==> src/rtl/repl_pkg.sv <==
// repl_pkg: replacement policy modes and maximal-length LFSR tap masks
package repl_pkg;
  typedef enum logic [1:0] {
    REPL_RAND = 2'd0,
    REPL_NMRU = 2'd1,
    REPL_PLRU = 2'd2
  } repl_mode_e;
  // Bit i of the mask set means state[i] feeds the XOR; widths outside 4..16 fall back to 16
  function automatic logic [15:0] lfsr_taps(input int width);
    return width == 4  ? 16'h000C :
           width == 5  ? 16'h0014 :
           width == 6  ? 16'h0030 :
           width == 7  ? 16'h0060 :
           width == 8  ? 16'h00B8 :
           width == 9  ? 16'h0110 :
           width == 10 ? 16'h0240 :
           width == 11 ? 16'h0500 :
           width == 12 ? 16'h0829 :
           width == 13 ? 16'h100D :
           width == 14 ? 16'h2015 :
           width == 15 ? 16'h6000 : 16'hD008;
  endfunction
endpackage

==> src/rtl/galois_free_lfsr.sv <==
// galois_free_lfsr: Fibonacci shift-left LFSR with seed load; a zero seed loads 1
module galois_free_lfsr
  import repl_pkg::*;
#(
  parameter int WIDTH = 8
) (
  input  logic             clock,
  input  logic             reset,
  input  logic             enable,
  input  logic             load,
  input  logic [WIDTH-1:0] seed,
  output logic [WIDTH-1:0] state
);
  localparam logic [15:0] TAPS = lfsr_taps(WIDTH);
  always_ff @(posedge clock or posedge reset) begin
    if (reset) state <= WIDTH'(1);
    else if (load) state <= seed == '0 ? WIDTH'(1) : seed;
    else if (enable) state <= {state[WIDTH-2:0], ^(state & TAPS[WIDTH-1:0])};
  end
endmodule

==> src/rtl/repl_way_select.sv <==
// repl_way_select: per-set victim way selection (random, not-MRU, tree pseudo-LRU)
module repl_way_select
  import repl_pkg::*;
#(
  parameter int NUM_WAYS = 4,
  parameter int NUM_SETS = 16,
  parameter int LFSR_BITS = 8,
  localparam int WAY_BITS = $clog2(NUM_WAYS),
  localparam int SET_BITS = $clog2(NUM_SETS)
) (
  input  logic                 clock,
  input  logic                 reset,
  input  logic [1:0]           mode,
  input  logic                 access_valid,
  input  logic [SET_BITS-1:0]  access_set,
  input  logic [WAY_BITS-1:0]  access_way,
  input  logic                 query_valid,
  input  logic [SET_BITS-1:0]  query_set,
  input  logic [NUM_WAYS-1:0]  way_valid,
  input  logic                 seed_load,
  input  logic [LFSR_BITS-1:0] seed,
  output logic                 victim_valid,
  output logic [WAY_BITS-1:0]  victim_way
);
  logic [LFSR_BITS-1:0] lfsr;
  logic [WAY_BITS-1:0]  mru [NUM_SETS];
  logic [NUM_WAYS-2:0]  plru [NUM_SETS];
  logic [WAY_BITS-1:0]  rand_way, nmru_way, plru_way, invalid_way, pick;
  logic                 unused_lfsr;
  // Tree nodes are heap-ordered: node n has children 2n+1 (lower ways) and 2n+2
  function automatic logic [WAY_BITS-1:0] plru_pick(input logic [NUM_WAYS-2:0] tree);
    logic [WAY_BITS-1:0] node, way;
    node = '0;
    way = '0;
    for (int l = 0; l < WAY_BITS; l++) begin
      way = (way << 1) | WAY_BITS'(tree[node]);
      node = (node << 1) + WAY_BITS'(1) + WAY_BITS'(tree[node]);
    end
    return way;
  endfunction
  function automatic logic [NUM_WAYS-2:0] plru_touch(input logic [NUM_WAYS-2:0] tree,
                                                     input logic [WAY_BITS-1:0] way);
    logic [WAY_BITS-1:0] node, path;
    logic b;
    node = '0;
    path = way;
    for (int l = 0; l < WAY_BITS; l++) begin
      b = path[WAY_BITS-1];
      tree[node] = ~b;
      node = (node << 1) + WAY_BITS'(1) + WAY_BITS'(b);
      path = path << 1;
    end
    return tree;
  endfunction
  galois_free_lfsr #(.WIDTH(LFSR_BITS)) u_lfsr (
    .clock (clock),
    .reset (reset),
    .enable(query_valid),
    .load  (seed_load),
    .seed  (seed),
    .state (lfsr)
  );
  assign unused_lfsr = ^lfsr[LFSR_BITS-1:WAY_BITS];
  always_comb begin
    invalid_way = '0;
    for (int i = NUM_WAYS - 1; i >= 0; i--)
      if (!way_valid[i]) invalid_way = WAY_BITS'(i);
  end
  // Reserved mode 3 falls through to random
  always_comb begin
    rand_way = lfsr[WAY_BITS-1:0];
    nmru_way = rand_way != mru[query_set] ? rand_way : mru[query_set] + WAY_BITS'(1);
    plru_way = plru_pick(plru[query_set]);
    pick = ~&way_valid ? invalid_way :
           mode == REPL_NMRU ? nmru_way :
           mode == REPL_PLRU ? plru_way : rand_way;
  end
  always_ff @(posedge clock or posedge reset) begin
    if (reset) begin
      victim_valid <= 1'b0;
      victim_way <= '0;
      for (int s = 0; s < NUM_SETS; s++) begin
        mru[s] <= '0;
        plru[s] <= '0;
      end
    end else begin
      victim_valid <= query_valid;
      if (query_valid) victim_way <= pick;
      if (access_valid) begin
        mru[access_set] <= access_way;
        plru[access_set] <= plru_touch(plru[access_set], access_way);
      end
    end
  end
endmodule

==> config.mk <==
export PLATFORM = asap7
export DESIGN_NAME = repl_way_select
export DESIGN_NICKNAME = d
export VERILOG_FILES = /design/src/rtl/repl_pkg.sv /design/src/rtl/galois_free_lfsr.sv /design/src/rtl/repl_way_select.sv
export SDC_FILE = /design/constraint.sdc
export NUM_CORES = 1
export LEC_CHECK = 0
export ABC_AREA = 1
export BUFFER_PORTS_ARGS = -buffer_cell BUFx2_ASAP7_75t_R
export CORE_MARGIN = 2
export CORE_UTILIZATION = 45
export CORNER = BC
export CTS_BUF_LIST = BUFx4_ASAP7_75t_R BUFx8_ASAP7_75t_R BUFx16f_ASAP7_75t_R
export CTS_CLUSTER_DIAMETER = 8
export CTS_CLUSTER_SIZE = 12
export DETAILED_ROUTE_END_ITERATION = 8
export PLACE_DENSITY_LB_ADDON = 0.1
export SETUP_SLACK_MARGIN = 40.0
export SKIP_CTS_REPAIR_TIMING = 1
export SYNTH_ARGS = -nofsm -noshare
export SYNTH_HDL_FRONTEND = slang
export SYNTH_SLANG_ARGS = --single-unit
export TNS_END_PERCENT = 10
==> constraint.sdc <==
# times in ps, capacitances in fF
create_clock -name clock -period 260 [get_ports clock]
set_clock_uncertainty 10 [all_clocks]
set_input_delay 13 -clock clock [delete_from_list [all_inputs] [get_ports clock]]
set_output_delay 13 -clock clock [all_outputs]
set_load 1 [all_outputs]
# After elaboration in Yosys (flattened, before gate mapping)
# Cells that the tools add are included.
[word_totals]
register_bits = 91
input_bits = 29
output_inout_bits = 3
word_cells = 89
[classes]
n_addsub = 3
order_cmp = 6
eq_ne = 3
n_mux = 31
bitwise = 5
reduce_logical = 6
[op_table]
columns = ["op", "n"]
rows = [
  ["bitwise mux 48 bit", 1],
  ["bitwise mux 32 bit", 1],
  ["binary-select mux 3 bit (select 4 bit)", 2],
  ["2-to-1 mux 8 bit", 3],
  ["2-to-1 mux 2 bit", 11],
  ["2-to-1 mux 3 bit", 5],
  ["demux 3 bit (select 4 bit)", 1],
  ["greater-or-equal comparator 5 bit, second input constant", 2],
  ["inverter 4 -> 5 bit", 2],
  ["binary-select mux 2 bit (select 4 bit)", 1],
  ["demux 2 bit (select 4 bit)", 1],
  ["logical NOT 8 bit", 1],
  ["parity 8 bit", 1],
  ["less-than comparator 2 x 3 -> 1 bit, second input constant", 2],
  ["less-than comparator 5 x 1 -> 1 bit, second input constant", 1],
  ["adder 1 x 1 -> 2 bit, first input constant", 2],
  ["AND reduction 4 bit", 1],
  ["bitwise mux 3 bit", 1],
  ["adder 2 x 1 -> 2 bit, second input constant", 1],
  ["binary-select mux 1 bit (select 2 bit)", 1],
  ["demux 1 bit (select 2 bit)", 1],
  ["== test 2 x 1 -> 1 bit, second input constant", 1],
  ["== test 2 bit, second input constant", 1],
  ["greater-or-equal comparator 2 x 1 -> 1 bit, second input constant", 1],
  ["other kinds (6)", 9],
]

# Depth between registers and ports, before layout
# Gate-level depths: netlist (run 1).
[logic_depth]
word_depth = 11
depth_mapped = 13
mapped_depth_nobuf = 11

# Hierarchy
# A second synthesis (run 1) with hierarchy kept.
[unflattened]
cells_unflattened = 664
area_unflattened_um2 = 85.891
[modules_own_cells]
columns = ["module", "n_inst", "cells_each", "area_per_inst_um2", "seq_area_each_um2"]
rows = [
  ["repl_way_select", 1, 605, 77.741, 31.464],
  ["galois_free_lfsr", 1, 59, 8.150, 3.033],
]

# Worst setup path after synthesis (run 1)
# OpenSTA, ideal clock, no wires.
[synth_timing]
kind = "input port to flip-flop"
start = "input port query_set[0]"
end = "register victim_way[0]"
setup_time_ps = 15.1
arrival_ps = 164.6
required_time_ps = 234.9
setup_slack_ps = 70.3
cell_stages = 13
n_path_buf = 3
path_cell_list = "BUFx4f -> INVx2 -> BUFx6f -> BUFx6f -> AOI21x1 -> AOI21x1 -> AOI21x1 -> NAND2x1 -> NAND3x1 -> NAND3x1 -> AOI21x1 -> OAI21x1 -> AOI21x1"
[synth_between]
elab_chain_cells = 11
elab_cells_between_ends = 17
cone_classes = "2 x add/sub; 1 x eq/ne; 12 x mux; 2 x bitwise"
[synth_rtl]
columns = ["element", "line", "rtl"]
rows = [
  ["start, declared", "repl_way_select.sv:18", "input logic [SET_BITS-1:0] query_set,"],
  ["inverter 4 -> 5 bit (implied by the code) *", "repl_way_select.sv:72, repl_way_select.sv:73", ""],
  ["binary-select mux 3 bit (select 4 bit)", "repl_way_select.sv:73", "plru_way = plru_pick(plru[query_set]);"],
  ["2-to-1 mux 3 bit (implied by the code) (2 in a row)", "repl_way_select.sv:73", ""],
  ["adder 1 x 1 -> 2 bit", "repl_way_select.sv:37", "node = (node << 1) + WAY_BITS'(1) + WAY_BITS'(tree[node]);"],
  ["binary-select mux 1 bit (select 2 bit)", "n/a", ""],
  ["2-to-1 mux 1 bit", "n/a", ""],
  ["OR 2 x 1 -> 2 bit", "repl_way_select.sv:36", "way = (way << 1) | WAY_BITS'(tree[node]);"],
  ["2-to-1 mux 2 bit", "repl_way_select.sv:76", "mode == REPL_PLRU ? plru_way : rand_way;"],
  ["2-to-1 mux 2 bit *", "repl_way_select.sv:75", "mode == REPL_NMRU ? nmru_way :"],
  ["2-to-1 mux 2 bit *", "repl_way_select.sv:74", "pick = ~&way_valid ? invalid_way :"],
  ["end signal, assigned", "repl_way_select.sv:88", "if (query_valid) victim_way <= pick;"],
  ["end, declared", "repl_way_select.sv:23", "output logic [WAY_BITS-1:0] victim_way"],
]
# Every way passes the cells marked *; elsewhere a longest branch is shown, timed or not. The select of a mux whose other input is x is not followed.
# A chain may end at the register's enable or synchronous reset.

# Worst setup path after layout (run 1)
[layout_timing]
start = "register mru[1] in the netlist's numbering"
end = "register victim_way[0]"
[layout_between]
elab_chain_cells = 7
[layout_rtl]
columns = ["element", "line", "rtl"]
rows = [
  ["start, declared", "repl_way_select.sv:26", "logic [WAY_BITS-1:0] mru [NUM_SETS];"],
  ["start signal, assigned by index", "repl_way_select.sv:90", "mru[access_set] <= access_way;"],
  ["binary-select mux 2 bit (select 4 bit)", "repl_way_select.sv:72", "nmru_way = rand_way != mru[query_set] ? rand_way : mru[query_set] + WAY_BITS'(1);"],
  ["2-to-1 mux 2 bit (implied by the code) (2 in a row)", "repl_way_select.sv:72", ""],
  ["!= test 2 bit", "repl_way_select.sv:72", ""],
  ["2-to-1 mux 2 bit", "repl_way_select.sv:72", ""],
  ["2-to-1 mux 2 bit", "repl_way_select.sv:75", ""],
  ["2-to-1 mux 2 bit", "repl_way_select.sv:74", ""],
]
# No other way between the ends. The select of a mux whose other input is x is not followed.

==> out/metrics.csv, run 1 <==
stage,metric,value,unit
floorplanning,# rows,49,
synthesis,Synth Flop Type,DFFASRHQNx1,
power_and_ir_drop,clock network power share,19.0,%
power_and_ir_drop,Power Density,15900,nW/um2
cts,CTS tree,done,
power_and_ir_drop,sw frac,36.7,%
cts,CTS H-tree depth,3,
synthesis,ys async rst share,100,%
setup_path,"Largest stage delay, worst path",48,ps
power_and_ir_drop,Psw,559,uW
cts,Clock Latency Late Sink,49,ps
power_and_ir_drop,internal power,964,uW
sta,RSZ-0062 raised after global routing,false,
global_route,pin count of the biggest net entering global routing,45,
synthesis,Mapped Cells,639,
global_route,total track usage,7.39,%
synthesis,sequential element share of the synthesized area,41.3,%
sta,fin crit share,81.1,%
power_and_ir_drop,combinational power share,34.7,%
sta,Final Setup Violations,0,
power_and_ir_drop,VDD IR max,3.95,mV
drt,vias,6162,
final_layout,Final Non-Filler Cells,900,
place,buffers added on ports,31,
min_path,Worst Hold Class,in -> reg,
global_route,number of global-route vias before repair,5304,
min_path,hold depth,6,
synthesis,synthesis-stage register bit count,91,
place,GPL Wtd Cong,0.579,
min_path,Hold Path End,u_lfsr.state[4],
setup_path,slowest CP cell,DFFASRHQNx1,
final_layout,"most common cell after layout, fill and taps aside",INVx1,
setup_path,cell mode on critical path,AOI21x1,
final_layout,layout cell share with drive strength beyond 1,20.2,%
synthesis,YS warnings,1,
cts,clock slew at reported path FFs,21,ps
sta,Slew @ Worst Pin,138,ps
synthesis,post-synth cell types,28,
drt,WL M2,771,um
sta,Slew headroom,57.0,%
final_layout,net count reported at finish,827,
run,Max Cap Viol,0,
setup_path,Crit path required time,285,ps
setup_path,Arrival @ worst endpoint,236,ps
drt,Vias/cell,6.85,
outcome,status,finished clean,
cts,clk buf depth,2,
setup_path,crit end category,flip-flop,
drt,DRC Markers,0,
setup_path,Reg2Reg Setup Slack,49,ps
place,Setup WS pre-CTS,47.4,ps
cts,clock sink count,91,
final_layout,"Area growth, synth to finish",14.7,%
drt,drt wl/cell,2.13,um
global_route,global-route wire length before repair,2870,um
final_layout,# diodes,0,
floorplanning,Die Ht,17.6,um
power_and_ir_drop,total chip power,1.52,mW
final_layout,Post-Route Utilization,53.5,%
synthesis,Netlist Area Pre-Place,83.5,um2
setup_path,WS Path Type,reg -> reg,
place,DP Wirelength,1320,um
power_and_ir_drop,Leakage,43.1,nW
sta,final hold vios,0,
min_path,Worst Hold Launch,seed[4],
floorplanning,Initial Util,46.6,%
setup_path,CP max FO,3,
floorplanning,die span in x,17.6,um
power_and_ir_drop,Flop pwr share,46.3,%
sta,Min Hold Slack,3.75,ps
sta,final worst slack,49.1,ps
drt,Starting DRT DRC Count,158,
synthesis,Synth Area per Inst,0.131,um2
place,placed cells,830,
setup_path,worst reg2reg startpoint,mru[1],
sta,Setup TNS Final,0,ps
cts,Root Driver,BUFx4,
sta,Pins Over Slew Limit,0,
final_layout,most frequent cells in the layout,"99 x INVx1, 91 x DFFASRHQNx1, 91 x TIEHIx1",
drt,"antenna viol nets, final",0,
drt,M3 WL post-DR,937,um
setup_path,worst flop-to-flop path endpoint,victim_way[0],
floorplanning,Core ar.,179,um2
setup_path,Worst setup SP type,flip-flop,
setup_path,cells along the critical path,"INVx1, NAND2x1, INVx1, OAI21x1, AOI21x1, NAND2x1, NAND3x1, NAND3x1, AOI21x1, OAI21x1, BUFx2, AOI21x1",
sta,FMAX,4.74,GHz
place,Post-DP Area,90.4,um2
drt,WL final,1910,um
floorplanning,die area,311,um2
sta,Final min period,211,ps
global_route,total grt overflow,0,
drt,router iterations before antenna repair,4,
drt,wire length on M4,173,um
floorplanning,Top Ports,32,
final_layout,final instance area,95.9,um2
setup_path,R2R depth,12,
cts,CTS Buf Count,9,
==> routing by layer <==
layer / vias to the layer above / GRT usage [%] / share of wire [%]
M1: 2310 / - / -
M2: 3470 / 18.0 / 40
M3: 362 / 14.6 / 49
M4: 20 / 1.59 / 9.0
M5: 0 / 1.65 / 1.6
M6: 0 / 0 / 0
M7: - / 0 / 0
==> area by class of cell <==
cell class | instances | area [um2]
Inverter | 103 | 4.56
Clock inverter | 5 | 0.350
Clock buffer | 10 | 1.09
Tap cell | 98 | 2.86
Timing Repair Buffer | 96 | 7.44
Fill cell | 1017 | 83.5
Multi-Input combinational cell | 406 | 41.1
Tie cell | 91 | 3.98
Sequential cell | 91 | 34.5
==> flip-flops by register name, indices dropped and copies added (netlist names) <==
signal / count
plru: 48
u_lfsr.state: 8
mru: 32
victim_way: 2
victim_valid: 1
==> power by group through the flow <==
stage	Sequential, mW	Clock [mW]	Combinational (mW)
CTS	0.706	0.293	0.506
floorplan	0.712	0	0.446
global placement	0.719	0	0.501
finish	0.705	0.289	0.528
global route	0.712	0.308	0.556
detailed placement	0.720	0	0.504
==> worst max path at each step <==
stage                 startpoint             to
finish                    mru[1]  victim_way[0]
global route              mru[1]  victim_way[0]
CTS                       mru[1]  victim_way[0]
detailed placement  query_set[1]  victim_way[0]
global placement    query_set[0]  victim_way[0]
floorplan           query_set[0]  victim_way[0]
==> worst max-delay path: cells and delay by family, from the launching register on <==
kind,cells,cell delay [ps]
buffers and inverters,3,36
AOI/OAI and AO/OA,5,46
and+or+nand+nor,4,55
DFF,1,48
==> synth_stat cells, types with 13 or more instances <==
master | instances | area share [%]
AOI21x1 | 84 | 12
OA21x2 | 25 | 3.1
NOR2x1 | 76 | 8.0
AND2x2 | 16 | 1.7
AND3x1 | 33 | 3.5
DFFASRHQNx1 | 91 | 41
INVx1 | 100 | 5.2
BUFx2 | 27 | 2.4
NAND2x1 | 30 | 3.1
OAI21x1 | 32 | 4.5
AO21x1 | 75 | 7.9
AO22x1 | 13 | 2.0
==> cell families (layout without fill, tap and decap cells) <==
logic type	Yosys count	count (layout)	share of synthesized area, %
AO/OA/AOI/OAI	236	236	30.5
XOR/XNOR	3	3	0.576
buffers and inverters	141	214	9.48
flip-flops	91	91	41.3
other	1	91	0.0524
AND/OR/NAND/NOR	167	167	18.1
Power figures use the tool's default switching activity.
==> inputs of run 2 (changes only) <==
--- a/config.mk
+++ b/config.mk
@@ -5,7 +5,7 @@
 export SDC_FILE = /design/constraint.sdc
 export NUM_CORES = 1
 export LEC_CHECK = 0
-export ABC_AREA = 1
+export ABC_AREA = 0
 export BUFFER_PORTS_ARGS = -buffer_cell BUFx2_ASAP7_75t_R
 export CORE_MARGIN = 2
 export CORE_UTILIZATION = 45
==> constraint.sdc (replaced) <==
# times in ps, capacitances in fF
create_clock -name clock -period 170 [get_ports clock]
set_clock_uncertainty 10 [all_clocks]
set_input_delay 8.5 -clock clock [delete_from_list [all_inputs] [get_ports clock]]
set_output_delay 8.5 -clock clock [all_outputs]
set_load 1 [all_outputs]
==> run 2 against run 1 <==
Compared with the run above:
- the run now ends with negative setup slack unresolved
- largest cell class unchanged
- non-clock buffer count up 126
- core utilization is 7.5 points higher
- critical endpoint unchanged
- sequential power rose by 55%
- synthesized area down 3.8%
- synthesized cell count fell by 5.6%
- via count rose by 7.4%
- final cell count grew 11%
- register-to-register slack got worse by 91 ps
- wire length rose by 5.2%
- largest power group is now combinational cells
- die area shrank 2.9%
- maximum frequency down 0.25%
==> out/metrics.csv, run 2 <==
stage,metric,value,unit,change
run,Max Cap Viol,0,,unchanged
global_route,GR Util M4,1.82,%,was 1.59%
setup_path,"Largest stage delay, worst path",51,ps,was 48 ps
setup_path,Crit path required time,206,ps,was 285 ps
min_path,Worst Hold Class,in -> reg,,unchanged
synthesis,post-synth top area share,42.9,%,was 41.3%
synthesis,YS warnings,1,,unchanged
cts,CTS H-tree depth,3,,unchanged
global_route,number of global-route vias before repair,5663,,was 5304
setup_path,Arrival @ worst endpoint,248,ps,was 236 ps
synthesis,cell with the most instances after synthesis,NAND2x1,,was INVx1
power_and_ir_drop,Leakage,57.9,nW,was 43.1 nW
final_layout,final instance area,105,um2,was 95.9 um2
outcome,failing checks,negative setup slack,,
sta,Min Hold Slack,2.51,ps,was 3.75 ps
floorplanning,Initial Util,46.7,%,was 46.6%
synthesis,sequential element share of the synthesized area,42.9,%,was 41.3%
global_route,pin count of the biggest net entering global routing,49,,was 45
setup_path,Worst setup SP type,flip-flop,,unchanged
drt,WL M2,766,um,was 771 um
synthesis,synthesis-stage register bit count,91,,unchanged
synthesis,post-synth cell types,27,,was 28
setup_path,crit end category,flip-flop,,unchanged
floorplanning,# rows,48,,was 49
sta,FMAX,4.73,GHz,was 4.74 GHz
setup_path,slowest CP cell,DFFASRHQNx1,,unchanged
global_route,busiest grt layer,M2,,unchanged
drt,DRC Markers,0,,unchanged
place,DP Wirelength,1440,um,was 1320 um
sta,Pins Over Slew Limit,0,,unchanged
drt,drt wl/cell,2.02,um,was 2.13 um
final_layout,layout cell share with drive strength beyond 1,44.6,%,was 20.2%
cts,Root Driver,BUFx4,,unchanged
place,buffers added on ports,31,,unchanged
final_layout,register name with the most flops,plru,,unchanged
sta,Slew headroom,71.7,%,was 57.0%
setup_path,CP max FO,2,,was 3
setup_path,"CP delay by family, top",compound AO/OA/AOI/OAI gates,,was simple AND/OR/NAND/NOR gates
synthesis,largest area contributor in the netlist,DFFASRHQNx1,,unchanged
floorplanning,Top Ports,32,,unchanged
global_route,global-route wire length before repair,2890,um,was 2870 um
drt,router iterations before antenna repair,4,,unchanged
final_layout,largest registers,"plru x48, mru x32, u_lfsr.state x8",,unchanged
sta,Final Setup Violations,34,,was 0
synthesis,Area contributors post-synth,"DFFASRHQNx1 43%, NAND2x1 14%, OA21x2 9.5%, OA211x2 7.7%, AO21x1 5.1%",,"was DFFASRHQNx1 41%, AOI21x1 12%, NOR2x1 8.0%, AO21x1 7.9%, INVx1 5.2%"
sta,final hold vios,0,,unchanged
floorplanning,die span in x,17.4,um,was 17.6 um
drt,Vias/cell,6.65,,was 6.85
final_layout,max reg flops,48,,unchanged
synthesis,Post-synth top cells,"129 x NAND2x1, 91 x DFFASRHQNx1, 75 x OA21x2, 67 x INVx1, 53 x OA211x2",,"was 100 x INVx1, 91 x DFFASRHQNx1, 84 x AOI21x1, 76 x NOR2x1, 75 x AO21x1"
final_layout,"Area growth, synth to finish",30.5,%,was 14.7%
setup_path,cell mode on critical path,OA211x2,,was AOI21x1
floorplanning,Core ar.,172,um2,was 179 um2
final_layout,"most common cell after layout, fill and taps aside",NAND2x1,,was INVx1
sta,RSZ-0062 raised after global routing,true,,was false
power_and_ir_drop,VDD IR max,6.70,mV,was 3.95 mV
floorplanning,die area,302,um2,was 311 um2
cts,clock sink count,91,,unchanged
synthesis,Netlist Area Pre-Place,80.4,um2,was 83.5 um2
drt,wire length on M4,170,um,was 173 um
synthesis,Synth Flop Type,DFFASRHQNx1,,unchanged
floorplanning,Die Ht,17.4,um,was 17.6 um
final_layout,# diodes,0,,unchanged
global_route,total grt overflow,0,,unchanged
setup_path,cells along the critical path,"NAND2x1, OA211x2, OR3x1, OA211x2, OA211x2, OR3x1, OA31x2",,"was INVx1, NAND2x1, INVx1, OAI21x1, AOI21x1, NAND2x1, NAND3x1, NAND3x1, AOI21x1, OAI21x1, BUFx2, AOI21x1"
outcome,status,finished with violations,,was finished clean
final_layout,Post-Route Utilization,61.0,%,was 53.5%
setup_path,WS Path Type,reg -> reg,,unchanged
global_route,M3 Use GR,15.1,%,was 14.6%
synthesis,Mapped Cells,603,,was 639
sta,Setup TNS Final,-1061,ps,was 0 ps
global_route,GRT M2 Usage,17.2,%,was 18.0%
sta,Final min period,211,ps,about the same
global_route,total track usage,7.48,%,was 7.39%
synthesis,Synth Area per Inst,0.133,um2,was 0.131 um2
drt,M3 WL post-DR,1010,um,was 937 um
final_layout,most frequent cells in the layout,"129 x NAND2x1, 120 x BUFx3, 91 x DFFASRHQNx1, 91 x TIEHIx1, 88 x BUFx2",,"was 99 x INVx1, 91 x DFFASRHQNx1, 91 x TIEHIx1"
setup_path,CP bufs+invs,0,,was 3
drt,Starting DRT DRC Count,158,,unchanged
cts,clock slew at reported path FFs,20,ps,was 21 ps
final_layout,net count reported at finish,923,,was 827
drt,WL final,2010,um,was 1910 um
drt,vias,6621,,was 6162
synthesis,ys async rst share,100,%,unchanged
place,Setup WS pre-CTS,-44.7,ps,was 47.4 ps
sta,fin crit share,124,%,was 81.1%
power_and_ir_drop,Power Density,25500,nW/um2,was 15900 nW/um2
sta,Slew @ Worst Pin,90.7,ps,was 138 ps
cts,CTS tree,done,,unchanged
cts,CTS Buf Count,9,,unchanged
place,Post-DP Area,98.3,um2,was 90.4 um2
sta,final worst slack,-41.4,ps,was 49.1 ps
drt,"antenna viol nets, final",0,,unchanged
cts,clk buf depth,2,,unchanged
cts,Clock Latency Late Sink,49,ps,about the same
place,GPL Wtd Cong,0.610,,was 0.579
==> run 2: changes by cell type in the layout (fill, tap and decap cells not counted), moves of 6 or more <==
cell     delta
NAND2x1    +99
BUFx3     +115
OR3x1      +18
AOI21x1    -76
BUFx6f      +9
AND2x2      +6
OA21x2     +52
INVx1      -34
NOR2x1     -57
OA211x2    +53
AND3x1     -21
AO22x1     -13
AO21x1     -28
OAI21x1    -32
==> run 2: path summary, 6_finish.rpt <==
kind / startpoint / slack, ps / depth (start not counted) / to
min: access_valid / 3 / 4 / plru[16]
min reg2reg: plru[23] / 39 / 2 / plru[23]
min in group asynchronous: reset / 5 / 6 / mru[18]
max reg2reg: plru[12] / -41 / 7 / victim_way[0]
max in group asynchronous: reset / 109 / 6 / plru[17]
max: plru[12] / -41 / 7 / victim_way[0]
==> run 2: area by class of cell <==
| type | count | area [um2] |
|---|---|---|
| Clock inverter | 4 | 0.292 |
| Timing Repair Buffer | 222 | 19.0 |
| Multi-Input combinational cell | 412 | 40.1 |
| Clock buffer | 12 | 1.37 |
| Tap cell | 96 | 2.80 |
| Inverter | 67 | 2.96 |
| Sequential cell | 91 | 34.5 |
| Tie cell | 91 | 3.98 |
| Fill cell | 980 | 67.2 |
==> run 2: worst register-to-register path, stage by stage (launching register included) <==
cell and delay, ps:
DFFASRHQNx1 51, NAND2x1 8, OA211x2 28, OR3x1 24, OA211x2 28, OA211x2 22
OR3x1 22, OA31x2 17
==> run 2: per-stage QoR <==
stage / power, mW / instances
after floorplan: 1.82 / 693
after global placement: 2.15 / 913
after detailed placement: 2.16 / 913
after CTS: 2.63 / 929
after global routing: 2.76 / 995
final: 2.68 / 995
==> run 2: logic make-up (layout without fill, tap and decap cells) <==
family | after synthesis | in the layout | synth area share, %
AO/OA/AOI/OAI | 194 | 196 | 25.5
XOR/XNOR | 3 | 3 | 0.598
buffers and inverters | 101 | 305 | 7.60
flip-flops | 91 | 91 | 42.9
other | 1 | 91 | 0.0544
AND/OR/NAND/NOR | 213 | 213 | 23.4
==> run 2: power breakdown <==
| group | switching [mW] | internal (mW) |
|---|---|---|
| logic | 0.446 | 0.666 |
| clock network | 0.274 | 0.205 |
| registers | 0.128 | 0.959 |
==> run 2: layer usage <==
| layer | share of wire [%] | vias to the layer above |
|---|---|---|
| M1 | - | 2523 |
| M2 | 38 | 3689 |
| M3 | 50 | 360 |
| M4 | 8.4 | 49 |
| M5 | 3.3 | 0 |
| M6 | 0 | 0 |
| M7 | 0 | - |
==> inputs of run 3 (changes only) <==
--- a/config.mk
+++ b/config.mk
@@ -7,6 +7,9 @@
 export LEC_CHECK = 0
 export ABC_AREA = 0
 export BUFFER_PORTS_ARGS = -buffer_cell BUFx2_ASAP7_75t_R
+export CELL_PAD_IN_SITES_DETAIL_PLACEMENT = 1
+export CELL_PAD_IN_SITES_GLOBAL_PLACEMENT = 1
+export CORE_ASPECT_RATIO = 0.5
 export CORE_MARGIN = 2
 export CORE_UTILIZATION = 45
 export CORNER = BC
==> run 3 against run 2 <==
Compared with the run above:
- the flow still finishes with violations (negative setup slack)
- final area down 0.14%
- critical path depth up 1
- maximum frequency up 0.32%
- final cell count fell by 2.3%
- non-clock buffer count rose by 5
- clock power shrank 6.5%
- register-to-register slack hardly changed
- critical endpoint unchanged
- largest power group unchanged
==> out/metrics.csv, run 3 (same netlist as run 2, synthesis figures left out) <==
stage,metric,value,unit,change
min_path,Worst Hold Launch,access_way[0],,was access_valid
floorplanning,Top Ports,32,,unchanged
sta,RSZ-0062 raised after global routing,true,,unchanged
drt,"antenna viol nets, final",0,,unchanged
power_and_ir_drop,total chip power,2.66,mW,was 2.68 mW
sta,final hold vios,0,,unchanged
final_layout,register name with the most flops,plru,,unchanged
drt,router iterations before antenna repair,4,,unchanged
global_route,global-route wire length before repair,3200,um,was 2890 um
drt,vias,6907,,was 6621
sta,Slew @ Worst Pin,55.2,ps,was 90.7 ps
global_route,number of global-route vias before repair,5955,,was 5663
place,buffers added on ports,31,,unchanged
sta,final worst slack,-40.7,ps,was -41.4 ps
place,DP Wirelength,1600,um,was 1440 um
setup_path,Worst setup SP type,flip-flop,,unchanged
cts,CTS H-tree depth,3,,unchanged
setup_path,crit end category,flip-flop,,unchanged
cts,CTS tree,done,,unchanged
final_layout,layout cell share with drive strength beyond 1,45.1,%,was 44.6%
floorplanning,# rows,34,,was 48
run,Max Cap Viol,0,,unchanged
setup_path,CP bufs+invs,1,,was 0
cts,CTS Buf Count,9,,unchanged
setup_path,WS Path Type,reg -> reg,,unchanged
final_layout,largest registers,"plru x48, mru x32, u_lfsr.state x8",,unchanged
final_layout,Final Non-Filler Cells,972,,was 995
cts,clock slew at reported path FFs,21,ps,was 20 ps
drt,drt wl/cell,2.29,um,was 2.02 um
global_route,total grt overflow,0,,unchanged
sta,FMAX,4.75,GHz,was 4.73 GHz
setup_path,CP max FO,2,,unchanged
final_layout,# diodes,0,,unchanged
final_layout,max reg flops,48,,unchanged
sta,Pins Over Slew Limit,0,,unchanged
setup_path,Reg2Reg Setup Slack,-41,ps,about the same
place,GPL Wtd Cong,0.575,,was 0.610
final_layout,most frequent cells in the layout,"128 x NAND2x1, 119 x BUFx3, 91 x DFFASRHQNx1, 91 x TIEHIx1, 88 x BUFx2",,"was 129 x NAND2x1, 120 x BUFx3, 91 x DFFASRHQNx1, 91 x TIEHIx1, 88 x BUFx2"
sta,Final min period,211,ps,about the same
floorplanning,die span in x,22.9,um,was 17.4 um
setup_path,cells along the critical path,"BUFx3, NAND2x1, OA211x2, AO21x1, OA211x2, OA211x2, OR3x1, OA31x2",,"was NAND2x1, OA211x2, OR3x1, OA211x2, OA211x2, OR3x1, OA31x2"
power_and_ir_drop,Leakage,58.4,nW,was 57.9 nW
setup_path,launch point of the critical path,plru[44],,was plru[12]
min_path,Worst Hold Class,in -> reg,,unchanged
cts,clock sink count,91,,unchanged
sta,Min Hold Slack,2.56,ps,was 2.51 ps
setup_path,"Largest stage delay, worst path",47,ps,was 51 ps
drt,wire length on M4,229,um,was 170 um
floorplanning,Initial Util,46.5,%,was 46.7%
setup_path,worst reg2reg startpoint,plru[44],,was plru[12]
drt,Starting DRT DRC Count,128,,was 158
outcome,status,finished with violations,,unchanged
global_route,total track usage,8.05,%,was 7.48%
floorplanning,Die Ht,13.5,um,was 17.4 um
final_layout,"Area growth, synth to finish",30.3,%,was 30.5%
sta,Setup TNS Final,-967,ps,was -1061 ps
sta,fin crit share,124,%,about the same
sta,Slew headroom,82.8,%,was 71.7%
setup_path,cell mode on critical path,OA211x2,,unchanged
final_layout,fill count,1377,,was 980
setup_path,"CP delay by family, top",compound AO/OA/AOI/OAI gates,,unchanged
outcome,failing checks,negative setup slack,,unchanged
power_and_ir_drop,Power Density,25400,nW/um2,was 25500 nW/um2
global_route,pin count of the biggest net entering global routing,31,,was 49
setup_path,Crit path required time,205,ps,was 206 ps
power_and_ir_drop,VDD IR max,5.80,mV,was 6.70 mV
final_layout,net count reported at finish,928,,was 923
sta,Final Setup Violations,34,,unchanged
drt,M3 WL post-DR,1030,um,was 1010 um
place,Setup WS pre-CTS,-43.5,ps,was -44.7 ps
cts,Root Driver,BUFx4,,unchanged
setup_path,slowest CP cell,DFFASRHQNx1,,unchanged
final_layout,"most common cell after layout, fill and taps aside",NAND2x1,,unchanged
floorplanning,die area,308,um2,was 302 um2
drt,Vias/cell,7.11,,was 6.65
place,placed cells,892,,was 913
cts,clk buf depth,2,,unchanged
drt,WL final,2220,um,was 2010 um
drt,DRC Markers,0,,unchanged
cts,Clock Latency Late Sink,50,ps,was 49 ps
drt,WL M2,949,um,was 766 um
floorplanning,Core ar.,173,um2,was 172 um2
setup_path,Arrival @ worst endpoint,246,ps,was 248 ps
==> run 3: changes by cell type in the layout (fill, tap and decap cells not counted) <==
cell / change
BUFx6f: +6
BUFx8: -2
INVx2: +2
BUFx3: -1
BUFx4: +1
INVx1: -1
NAND2x1: -1
NAND2x2: +1
==> run 3: tightest hold or removal path, stage by stage <==
cell and delay (ps):
BUFx2 11, BUFx2 15, BUFx3 21, OA21x2 19
==> run 3: routing by layer <==
metal  GRT usage (%)  share of wire, %
M5             0.810              0.67
M4              2.02                10
M7                 0                 0
M3              14.9                46
M2              21.4                43
M6                 0                 0
==> run 3: final timing paths <==
| path | endpoint | cells past startpoint |
|---|---|---|
| min in group asynchronous | mru[6] | 6 |
| max in group asynchronous | u_lfsr.state[0] | 6 |
| worst min-delay path | mru[18] | 4 |
| worst min register to register | mru[15] | 2 |
| worst max-delay path | victim_way[0] | 8 |
| worst max register to register | victim_way[0] | 8 |
==> run 3: stage by stage <==
step	utilization [%]	cell area [um2]
finish	60.6	105
global route	60.6	105
CTS	57.7	99.9
detailed placement	56.9	98.4
global placement	56.9	98.4
floorplan	-	84.7
==> run 3: area by class of cell <==
type	instances	area, um2	area share, %
clock inverter	5	0.350	0.334
tie	91	3.98	3.80
inverter	67	2.97	2.84
sequential	91	34.5	32.9
multi-input combinational	412	40.2	38.3
clock buffer	11	1.12	1.07
tap	68	1.98	1.89
timing repair buffer	227	19.7	18.8
==> run 3: report_power, final <==
part / switching (mW) / internal, mW
logic: 0.455 / 0.668
registers: 0.129 / 0.959
clock network: 0.279 / 0.168
total: 0.864 / 1.80
